`src/rtl/uart_tx_byte_fifo.sv`:
```
// Byte FIFO and launch sequencer feeding UART_TX.
// Queues producer bytes and hands them out one launch pulse at a time.
module uart_tx_byte_fifo #(
  parameter int DEPTH        = 16,
  parameter int DATA_W       = 8,
  parameter int TIMEOUT_CLKS = 4096
) (
  input  logic                       clk_i,
  input  logic                       rst_n_i,
  input  logic                       wr_valid_i,
  input  logic [DATA_W-1:0]          wr_data_i,
  output logic                       wr_ready_o,
  input  logic                       flush_i,
  output logic [$clog2(DEPTH):0]     level_o,
  output logic                       tx_dv_o,
  output logic [DATA_W-1:0]          tx_byte_o,
  input  logic                       tx_active_i,
  input  logic                       tx_done_i,
  output logic                       busy_o,
  output logic                       overflow_o,
  output logic                       timeout_o
);

  localparam int AW = $clog2(DEPTH);
  localparam int CW = AW + 1;
  localparam int TW = (TIMEOUT_CLKS > 1) ? $clog2(TIMEOUT_CLKS) : 1;

  typedef enum logic [1:0] {
    IDLE,
    LAUNCH,
    WAIT_DONE,
    GAP
  } state_t;

  state_t state, state_d;

  logic [DATA_W-1:0] mem [DEPTH];
  logic [AW-1:0]     wr_ptr, rd_ptr;
  logic [CW-1:0]     count;
  logic [TW-1:0]     tmr, tmr_d;
  logic              full, empty;
  logic              push, pop;
  logic              ovf_set, tmo_set;
  logic              dv_d;

  assign full       = (count == CW'(DEPTH));
  assign empty      = (count == '0);
  assign wr_ready_o = !full;
  assign level_o    = count;
  assign busy_o     = (state != IDLE);

  // A full FIFO still takes a byte when the head leaves on the same edge.
  assign push    = wr_valid_i && (!full || pop) && !flush_i;
  assign ovf_set = wr_valid_i && full && !pop && !flush_i;

  always_comb begin
    state_d = state;
    tmr_d   = tmr;
    pop     = 1'b0;
    dv_d    = 1'b0;
    tmo_set = 1'b0;
    unique case (state)
      IDLE: begin
        if (!empty && !tx_active_i && !flush_i) begin
          pop     = 1'b1;
          dv_d    = 1'b1;
          state_d = LAUNCH;
        end
      end
      LAUNCH: begin
        tmr_d   = '0;
        state_d = WAIT_DONE;
      end
      WAIT_DONE: begin
        if (tx_done_i) begin
          state_d = GAP;
        end else if (TIMEOUT_CLKS != 0 &&
                     tmr == TW'(TIMEOUT_CLKS - 1)) begin
          tmo_set = 1'b1;
          state_d = GAP;
        end else begin
          tmr_d = tmr + 1'b1;
        end
      end
      GAP: begin
        state_d = IDLE;
      end
      default: begin
        state_d = IDLE;
      end
    endcase
  end

  always_ff @(posedge clk_i or negedge rst_n_i) begin
    if (!rst_n_i) begin
      state     <= IDLE;
      tmr       <= '0;
      tx_dv_o   <= 1'b0;
      tx_byte_o <= '0;
    end else begin
      state   <= state_d;
      tmr     <= tmr_d;
      tx_dv_o <= dv_d;
      if (pop) begin
        tx_byte_o <= mem[rd_ptr];
      end
    end
  end

  always_ff @(posedge clk_i or negedge rst_n_i) begin
    if (!rst_n_i) begin
      wr_ptr     <= '0;
      rd_ptr     <= '0;
      count      <= '0;
      overflow_o <= 1'b0;
      timeout_o  <= 1'b0;
    end else if (flush_i) begin
      wr_ptr     <= '0;
      rd_ptr     <= '0;
      count      <= '0;
      overflow_o <= 1'b0;
      timeout_o  <= 1'b0;
    end else begin
      if (push) begin
        wr_ptr <= wr_ptr + 1'b1;
      end
      if (pop) begin
        rd_ptr <= rd_ptr + 1'b1;
      end
      unique case ({push, pop})
        2'b10:   count <= count + 1'b1;
        2'b01:   count <= count - 1'b1;
        default: count <= count;
      endcase
      if (ovf_set) begin
        overflow_o <= 1'b1;
      end
      if (tmo_set) begin
        timeout_o <= 1'b1;
      end
    end
  end

  always_ff @(posedge clk_i) begin
    if (push) begin
      mem[wr_ptr] <= wr_data_i;
    end
  end

endmodule

```
`config.mk`:
```
export PLATFORM = asap7
export DESIGN_NAME = uart_tx_byte_fifo
export DESIGN_NICKNAME = d
export VERILOG_FILES = /design/src/rtl/uart_tx_byte_fifo.sv
export SDC_FILE = /design/constraint.sdc
export NUM_CORES = 1
export LEC_CHECK = 0
export BUFFER_PORTS_ARGS = -buffer_cell BUFx2_ASAP7_75t_R
export CAP_MARGIN = 20
export CORE_AREA = 2 2 24.1 24.3
export CORNER = TC
export CTS_CLUSTER_DIAMETER = 30
export DETAILED_ROUTE_END_ITERATION = 12
export DIE_AREA = 0 0 26.1 26.3
export PLACE_DENSITY = 0.46
export SLEW_MARGIN = 20
export SYNTH_ARGS = -nofsm -noshare
export SYNTH_HDL_FRONTEND = slang
export SYNTH_SLANG_ARGS = --single-unit
```
`constraint.sdc`:
```
# times in ps, capacitances in fF
create_clock -name clk_i -period 450 [get_ports clk_i]
set_input_delay 67.5 -clock clk_i [delete_from_list [all_inputs] [get_ports clk_i]]
set_output_delay 67.5 -clock clk_i [all_outputs]
set_load 1 [all_outputs]
```
### Yosys cells after proc, flatten, opt, wreduce, memory -nomap -nowiden

Memory sizes are Yosys's and may differ from the RTL's. A register that Yosys moved wholly into a read port is not among the register bits.
Cells that the tools add are included.

* register bits after elaboration: 30
* memory bits (writable): 128
* input bits: 14
* output and inout bits: 18
* word-level logic and storage cells: 74
* memories: 1

Memory list
* mem: words 16, bits a word 8, rd ports 1, clocked after Yosys merged registers in 1, wr ports 1, line 37 `logic [DATA_W-1:0] mem [DEPTH];`

* add/sub/neg operators: 5
* eq/ne operators: 11
* muxes and demuxes: 24
* reductions and logical operators: 25

Operator list (number)
* $mux W12: 2
* $pmux W12 S2: 1
* $mux W4: 4
* $add A12 B1 Y12 const B: 1
* $eq A12 B12 Y1 const B: 1
* $reduce_bool A2 Y1: 6
* $mux W1: 11
* $pmux W5 S2: 1
* $add A4 B1 Y4 const B: 2
* $pmux W2 S4: 1
* $logic_and A1 B1 Y1: 7
* $eq A2 B2 Y1 const B: 3
* $logic_not A1 Y1: 6
* $mux W2: 3
* $ne A2 B2 Y1 const B: 3
* $add A5 B1 Y5 const B: 1
* $eq A5 B5 Y1 const B: 1
* $logic_not A5 Y1: 1
* $mux W5: 1
* $sub A5 B1 Y5 const B: 1
* $eq A2 B1 Y1 const B: 2
* $ne A3 B3 Y1 const B: 1
* $reduce_and A3 Y1: 1
* $reduce_bool A3 Y1: 1
* other kinds (3): 3

### Logic depth before layout (Yosys ltp)

Gate-level depths: netlist of the first run.

* depth in word-level cells: 12
* depth in mapped cells: 10
* depth with buffers taken out: 10

### Least setup slack after synthesis of the first run

OpenSTA, ideal clock, no wires.

* kind: reg-to-reg
* start point: register count[3], in the netlist level_o[3]
* end point: register count[3], in the netlist level_o[3]
* setup time: 26.5 ps
* arrival time: 394.4 ps
* data required time: 423.5 ps
* path slack: 29.1 ps
* cell stages (with the launch flop): 11
* path buffers: 0
* period minus slack after synthesis: 420.9 ps
* path through: DFFASRHQNx1 -> AND5x1 -> OR5x2 -> NOR2x1 -> INVx1 -> FAx1 -> INVx1 -> FAx1 -> NOR3x1 -> OR3x1 -> AOI21x1

* word-level cells in the longest chain between the ends: 12
* elaborated cells on any way between the ends: 18
* those cells by class: add/sub: 2; eq/ne: 3; mux: 4; reduce/logical: 9

RTL lines
* start: declaration: line 39 `logic [CW-1:0] count;`
* start signal: assignment: line 131 `2'b10: count <= count + 1'b1;`
* start signal: assignment: line 132 `2'b01: count <= count - 1'b1;`
* start signal: assignment: line 133 `default: count <= count;`
* $logic_not A5 Y1: line 47 `assign empty = (count == '0);`
* $logic_not A1 Y1: line 64 `if (!empty && !tx_active_i && !flush_i) begin`
* $logic_and A1 B1 Y1 (2 in a row): line 64
* $mux W1: line 64
* $mux W1: line 62 `unique case (state)`
* $logic_or A1 B1 Y1: line 53 `assign push = wr_valid_i && (!full || pop) && !flush_i;`
* $logic_and A1 B1 Y1 (2 in a row): line 53
* $eq A2 B1 Y1 / $eq A2 B2 Y1 (equally long branches): line 130 `unique case ({push, pop})`
* $pmux W5 S2: line 130
* $mux W5: line 117 `end else if (flush_i) begin`

Parallel ways exist; a longest one is shown, timed or not.
A chain may end at the register's enable or synchronous reset.

### Worst setup path in the final report of the first run

* start point: register count[4], in the netlist level_o[4]
* end point: register count[3], in the netlist level_o[3]

Same word-level chain as after synthesis.

==> metrics.txt, run 1 <==
Clock Sinks=166; Seq/Total Area, Yosys=43.0%; Routed Wire Length=about 2700 um; first-pass GRT wire length=4080 um; Max VDD drop=3.57 mV; asr flop ratio synth=22.9%; startpoint types=flop; crit path cell chain=AND5x1, OR5x2, NOR2x1, INVx1, FAx1, INVx1, FAx1, NOR3x1, OR3x1, AOI21x1; Post-Syn Area=120 sq um; Worst-Skew Late Latency=82 ps; Initial Utilization=between 20% and 30%; Comb power frac=about a fifth; Clk pin slew, worst setup/hold paths=between 10 and 15 ps; Sequential Power Share=a little over two fifths; Root Buffer=BUFx8; Final Instance Area=~130 sq um; crit path time final=422 ps; # hold bufs at CTS=0; RSZ-0062 raised after global routing=no; Final Hold Fails=0; CTS H-Tree Depth=4; Max Freq=approximately 2400 MHz; critical path class=reg -> reg; Final Cycle Share=93.7%; Mapped Cells=899; worst-margin pin slew=230 ps; CP max FO=7; CTS tree=done; dpl hpwl=about 1700 um; total core area=approximately 500 sq um; DR vias=7914; Switch Pwr=0.347 mW; largest net degree at the start of global routing=55; Worst Path Arrival=484 ps; routability cong.=0.548; layout cell share with drive strength beyond 1=~33%; flop and latch count out of synthesis=166; Util after Layout=26.9%; warning count from the yosys run=1; die area=686 sq um; fin. max-slew vios=0; Total GRT Usage=~4.8%; port bufs=31; vias in the first global route=7075; Mapped Avg Cell Area=0.134 sq um; Slew HR=between 20 and 30%; Post-DRT Antenna Nets=0; status=finished clean; antenna cells=0; Final Skew=9.08 ps; max incr delay on CP=75 ps; Critical Path Slowest Stage Cell=DFFASRHQNx1; I/O pin count=32; dpl cell area=124 sq um; Setup Fix Bufs, Post-CTS=0; Setup WS pre-CTS=around 29 ps; CP required=512 ps; WL per Instance=2.44 um; Clock Path Buffers=2; DRC viols=0; drt first pass iters=4; GRT Residual Overflow=0; Die X=26.1 um; worst r2r src=level_o[4]; setup slack, reg-to-reg=28 ps; sw frac=27.5%; cts repair resizes=0; CP endpoint kind=flop; DRT iter0 DRCs=between 100 and 150; row count=82; Setup TNS Final=0 ps; setup ws final=28.4 ps; Cell Int Power=0.914 mW; height of the die=~26 um; Nets=944; power consumption=1.26 mW; max-cap violations=0; cts bufs inserted=17; Most used DFF post-synth=DFFHQNx1; vias per inst=7.17; Unique masters post-synth=39; LEAKAGE=114 nW; area growth from synthesis to layout=9.09%; final setup vio count=0; crit path from=level_o[4]; power density of the placed cells=9610 nW/um^2; power share of the clock group=39.4%; Hold Path Class=in -> async
==> power groups by stage <==
stage	clock network (mW)	registers (mW)	logic [mW]
after floorplan	0	0.534	0.200
after global placement	0	0.542	0.236
after detailed placement	0	0.541	0.236
after CTS	0.504	0.531	0.237
after global routing	0.518	0.534	0.249
final	0.497	0.529	0.234
==> Yosys cell counts (all sizes together), types with 5 or more instances <==
library cell,instances,area share (%)
OA211,13,1.3
DFFASRHQN,38,12
AO211,10,1.9
AO221,19,2.3
AO21,97,7.2
INV,69,2.5
AOI22,5,0.61
NAND2,135,9.9
AND4,5,0.44
OR3,28,2.0
AND3,27,2.0
NOR2,7,0.51
DFFHQN,128,31
OAI21,10,0.97
BUF,67,4.8
OA21,131,11
OR2,11,0.80
OR4,8,0.69
OR5,5,0.50
AND2,60,4.4
OAI22,5,0.61
==> final cells by class <==
type                    count  area, sq um
flip-flops and latches    166         51.7
tie cells                  38         1.66
clock inverters             8         1.01
clock buffers              23         6.20
multi-input cells         596         59.7
well taps                 164         4.78
repair buffers             40         3.05
inverters                  69         3.03
fillers                  2129          357
==> cells in the final DEF (no fill, tap or decap), types with 11 or more instances in the layout <==
cell type and instances:
DFFASRHQNx1 38, OR3x1 28, BUFx2 34, AND3x1 27, BUFx16f 16, AO221x1 19, NAND2x1 134, AO21x1 89
INVx1 68, AND2x2 60, OA21x2 131, DFFHQNx1 128, OR2x2 11, TIEHIx1 38, OA211x2 13
==> registers in the layout, summed over array words and instances (netlist names) <==
name / flops
state: 2
overflow_o: 1
tmr: 12
tx_byte_o: 8
rd_ptr: 4
wr_ptr: 4
timeout_o: 1
mem: 128
level_o: 5
tx_dv_o: 1
==> per-stage QoR <==
stage	hold WS [ps]	cells
global route	21.3	1104
finish	16.2	1104
CTS	19.6	1104
floorplan	46.3	936
detailed placement	64.4	1073
global placement	64.3	1073
==> layer usage <==
layer | track usage, % | vias to the layer above | wire length, um
M1 | - | 3073 | -
M2 | 11.5 | 4552 | 1230
M3 | 9.19 | 239 | 1280
M4 | 1.36 | 50 | 126
M5 | 1.32 | 0 | 67
M6 | 0 | 0 | 0
M7 | 0 | - | 0
==> path summary, 6_finish.rpt <==
check | end | cells past startpoint
worst max-delay path | level_o[3] | 10
worst min-delay path | tmr[9] | 1
worst max register to register | level_o[3] | 10
worst min register to register | mem[14][5] | 2
max in group asynchronous | tx_byte_o[5] | 1
min in group clk_i | level_o[3] | 3
==> logic make-up (layout without fill, tap and decap cells) <==
family / Yosys count / count (layout) / share of synthesized area [%]
AND/OR/NAND/NOR: 292 / 292 / 21.9
buffers and inverters: 136 / 140 / 7.29
XOR/XNOR: 2 / 2 / 0.267
adder cells (fa/ha/maj): 2 / 2 / 0.340
other: 1 / 38 / 0.0364
flip-flops: 166 / 166 / 43.0
AO/OA/AOI/OAI: 300 / 300 / 27.2
==> worst max-delay path: cells and delay by family (launching register included) <==
| kind | cells | cell delay, ps |
|---|---|---|
| AO/OA/AOI/OAI | 1 | 12 |
| adder cells (fa/ha/maj) | 2 | 71 |
| buffers and inverters | 2 | 56 |
| flip-flops | 1 | 75 |
| AND/OR/NAND/NOR | 5 | 188 |
No activity file was read; power rests on OpenSTA's default activity.
==> inputs of run 2 (changes only) <==
--- a/config.mk
+++ b/config.mk
@@ -12,7 +12,6 @@
 export CTS_CLUSTER_DIAMETER = 30
 export DETAILED_ROUTE_END_ITERATION = 12
 export DIE_AREA = 0 0 26.1 26.3
-export PLACE_DENSITY = 0.46
 export SLEW_MARGIN = 20
 export SYNTH_ARGS = -nofsm -noshare
 export SYNTH_HDL_FRONTEND = slang
==> metrics.txt, run 2 (synthesis gave the netlist of run 1 again) <==
status=finished clean; power density of the placed cells=9910 nW/um^2; DRC viols=0; most common cell after layout, fill and taps aside=NAND2x1; cts repair resizes=0; Max VDD drop=3.80 mV; leading cell types in the layout, fill and taps excluded=NAND2x1 (134), OA21x2 (131), DFFHQNx1 (128); Clk pin slew, worst setup/hold paths=14 ps; crit path time final=433 ps; Max Freq=around 2300 MHz; Worst-Skew Late Latency=85 ps; # hold bufs at CTS=0; Hold Path Class=in -> async; crit path cell chain=AND5x1, OR5x2, NOR2x1, INVx1, FAx1, INVx1, FAx1, NOR3x1, OR3x1, AOI21x1; area growth from synthesis to layout=10.5%; Total GRT Usage=under 10%; routability cong.=~0.53; Post-DRT Antenna Nets=0; CTS H-Tree Depth=4; Final Hold Fails=0; startpoint types=flop; Clock Path Buffers=2; height of the die=26.3 um; antenna cells=0; total core area=488 sq um; final setup vio count=0; Root Buffer=BUFx8; critical path class=reg -> reg; Setup Fix Bufs, Post-CTS=0; Routed Wire Length=2450 um; port bufs=31; Final Cycle Share=96.1%; largest net degree at the start of global routing=59; Slew HR=45.3%; DRT iter0 DRCs=232; max-cap violations=0; layout cell share with drive strength beyond 1=33.5%; Worst Path Arrival=approximately 500 ps; LEAKAGE=116 nW; vias per inst=just over 7; DR vias=7886; Clock Sinks=166; I/O pin count=32; Largest register FFs=128; row count=82; largest registers=mem (128), tmr (12), tx_byte_o (8); WL per Instance=about 2.2 um; Critical Path Slowest Stage Cell=DFFASRHQNx1; die area=a little under 700 sq um; dpl hpwl=1610 um; RSZ-0062 raised after global routing=no; vias in the first global route=7128; first-pass GRT wire length=3830 um; Die X=26.1 um; cts bufs inserted=17; CP max FO=7; fin. max-slew vios=0; CP required=508 ps; max incr delay on CP=76 ps; CP endpoint kind=flop; Crit path max-delay family=simple AND/OR/NAND/NOR gates; GRT Residual Overflow=0; Nets=between 900 and 1k; non-filler cells, final=approximately 1.1k; Setup TNS Final=0 ps; CTS tree=done; Reg with most FFs=mem; Final Skew=10.1 ps; # placed instances=1074; drt first pass iters=6; Bufs and invs on worst path=2; worst-margin pin slew=175 ps; Initial Utilization=24.6%
run 2: per-layer routing:
| metal | part of all wire [%] | wire, um | vias to the layer above | global-route usage (%) |
|---|---|---|---|---|
| M5 | 2.3 | 57 | 0 | 1.18 |
| M1 | - | - | 3076 | - |
| M2 | 43 | 1050 | 4461 | 10.3 |
| M3 | 48 | 1180 | 307 | 8.52 |
| M4 | 6.7 | 165 | 42 | 1.19 |
| M6 | 0 | 0 | 0 | 0 |
| M7 | 0 | 0 | - | 0 |
run 2: final timing paths:
path                           endpoint        from  slack [ps]  cells past startpoint
max                          level_o[3]  level_o[1]          17                     10
min                              tmr[8]     rst_n_i          19                      1
max reg2reg                  level_o[3]  level_o[1]          17                     10
min reg2reg                  mem[13][6]  mem[13][6]          65                      2
max in group asynchronous  tx_byte_o[2]     rst_n_i         389                      1
min in group clk_i           level_o[3]     flush_i          27                      3
run 2: cell type report:
class | instances | area (sq um)
Clock buffer | 22 | 6.90
Fill cell | 2072 | 355
Timing Repair Buffer | 41 | 3.19
Clock inverter | 10 | 1.88
Sequential cell | 166 | 51.7
Inverter | 69 | 3.03
Multi-Input combinational cell | 596 | 59.7
Tap cell | 164 | 4.78
Tie cell | 38 | 1.66
run 2: metrics by stage:
step / instance area [sq um] / hold WS (ps) / total power, mW / utilization (%) / setup WS, ps
detailed placement: 124 / 64.2 / 0.775 / 25.4 / 18.1
global route: 133 / 21.2 / 1.35 / 27.2 / 4.80
floorplan: 122 / 46.3 / 0.734 / - / 29.1
finish: 133 / 18.5 / 1.32 / 27.2 / 17.4
global placement: 124 / 64.4 / 0.774 / 25.4 / 24.8
CTS: 133 / 19.5 / 1.32 / 27.2 / 19.5
run 2: report_power, final:
group / switching [mW] / internal (mW)
registers: 0.0419 / 0.487
clock network: 0.210 / 0.344
logic: 0.105 / 0.129
total: 0.357 / 0.959
==> inputs of run 3 (changes only) <==
==> constraint.sdc (replaced) <==
# times in ps, capacitances in fF
create_clock -name clk_i -period 350 [get_ports clk_i]
set_input_delay 52.5 -clock clk_i [delete_from_list [all_inputs] [get_ports clk_i]]
set_output_delay 52.5 -clock clk_i [all_outputs]
set_load 1 [all_outputs]
==> metrics.txt, run 3 (synthesis gave the netlist of run 1 again) <==
I/O pin count=32; CP endpoint kind=flop; Clock Path Buffers=2; Die X=roughly 26 um; Root Buffer=BUFx8; Max VDD drop=4.93 mV; most frequent CP cell=FAx1; cts bufs inserted=17; failing checks=negative setup slack; Hold Path Class=in -> async; RSZ-0062 raised after global routing=yes; Routed M4 length=~170 um; max-cap violations=0; CTS H-Tree Depth=4; height of the die=approximately 26 um; Detail Route M3 WL=1200 um; non-filler cells, final=1136; status=complete, but fails checks; Nets=roughly 1000; final setup vio count=5; vias per inst=7.13; dpl hpwl=1630 um; Top Metal Used=M5; Routed Wire Length=2460 um; Clk pin slew, worst setup/hold paths=between 10 and 15 ps; DR vias=8097; worst r2r src=level_o[4]; Util after Layout=27.6%; Worst-Skew Late Latency=approximately 83 ps; Initial Utilization=24.6%; antenna cells=0; Critical Path Slowest Stage Cell=DFFASRHQNx1; fin. max-slew vios=0; worst-margin pin slew=179 ps; Slew HR=43.9%; M2 wire length=1030 um; power density of the placed cells=~12000 nW/um^2; DRC viols=0; critical path class=reg -> reg; Worst Path Arrival=411 ps; LEAKAGE=122 nW; routability cong.=0.542; CTS tree=done; row count=between 80 and 90; setup ws final=-3.42 ps; crit path time final=353 ps; Final Hold Fails=0; leading cell types in the layout, fill and taps excluded=NAND2x1 (134), OA21x2 (131), DFFHQNx1 (128); Final Cycle Share=101%; drt first pass iters=4; die area=686 sq um; power consumption=roughly 1.6 mW; total core area=488 sq um; # placed instances=1098; WL per Instance=2.16 um; Post-DRT Antenna Nets=0; Fill cells=2106; crit path cell chain=AND5x1, OR5x2, NOR2x2, INVx2, FAx1, INVx1, FAx1, NOR3x1, OR3x1, AOI21x1; Largest register FFs=around 130; Reg with most FFs=mem; reg2reg path depth=10; Final Skew=9.91 ps; CP required=around 410 ps; Setup WS pre-CTS=-8.23 ps; setup slack, reg-to-reg=-3 ps; Clock Sinks=~170; R2R Path End=level_o[3]; first-pass GRT wire length=~3800 um; largest net degree at the start of global routing=79; DRT iter0 DRCs=between 150 and 200; GRT Residual Overflow=0; end of the critical path=level_o[3]; port bufs=31; CP max FO=2; Hold Slack=between 4 and 5 ps; largest registers=mem (128), tmr (12), tx_byte_o (8); Total GRT Usage=4.35%; vias in the first global route=7317; startpoint types=flop; max incr delay on CP=~60 ps; crit path from=level_o[4]; area growth from synthesis to layout=12.2%; most common cell after layout, fill and taps aside=NAND2x1; layout cell share with drive strength beyond 1=a little over a third; Max Freq=2830 MHz
run 3: cell count changes in the layout (fill, tap and decap cells not counted), sizes merged:
cell / before / now
BUF: 63 / 90
CKINVDC: 4 / 2
INV: 75 / 80
run 3: how the worst min path moves through the flow:
stage	startpoint	to	slack, ps
floorplan	rst_n_i	level_o[0]	31
global placement	mem[14][0]	mem[14][0]	64
detailed placement	mem[14][0]	mem[14][0]	64
CTS	rst_n_i	rd_ptr[2]	4
global route	rst_n_i	tmr[7]	5
finish	rst_n_i	tmr[7]	4
run 3: stage by stage:
stage | setup TNS (ps) | cell area, sq um
global placement | -7.34 | 127
finish | -8.77 | 135
detailed placement | -8.23 | 127
CTS | -5.47 | 134
global route | -88.7 | 135
floorplan | -104 | 122
run 3: power breakdown:
part / total, mW / leakage [nW] / internal, mW / switching, mW
Combinational: 0.314 / 77.4 / 0.173 / 0.140
Clock: 0.639 / 10.7 / 0.368 / 0.272
Sequential: 0.677 / 34.2 / 0.626 / 0.0516
run 3: worst max-delay path: cells and delay by family (launching register included):
family	cells	cell delay, ps
flops	1	59
fa+ha+maj	2	62
simple gates	5	163
buf+inv	2	34
compound gates	1	12
run 3: layer usage:
layer | vias to the layer above | track usage (%)
M2 | 4572 | 10.3
M1 | 3136 | -
M7 | - | 0
M6 | 0 | 0
M5 | 0 | 1.22
M4 | 49 | 1.04
M3 | 340 | 8.64
run 3: final cells by class:
class	count	area (sq um)	share of cell area, %
clock buffers	19	5.69	4.22
clock inverters	13	1.76	1.31
inverters	69	3.05	2.26
multi-input cells	596	59.8	44.3
flip-flops and latches	166	51.7	38.4
well taps	164	4.78	3.55
tie cells	38	1.66	1.23
repair buffers	71	6.36	4.72
run 3: what timing repair did:
item                       4_1_cts  5_1_grt
resized for setup                0        2
setup buffers                    1        5
setup endpoints to repair        2       60
pin swaps                        1        5
hold buffers                     0        0
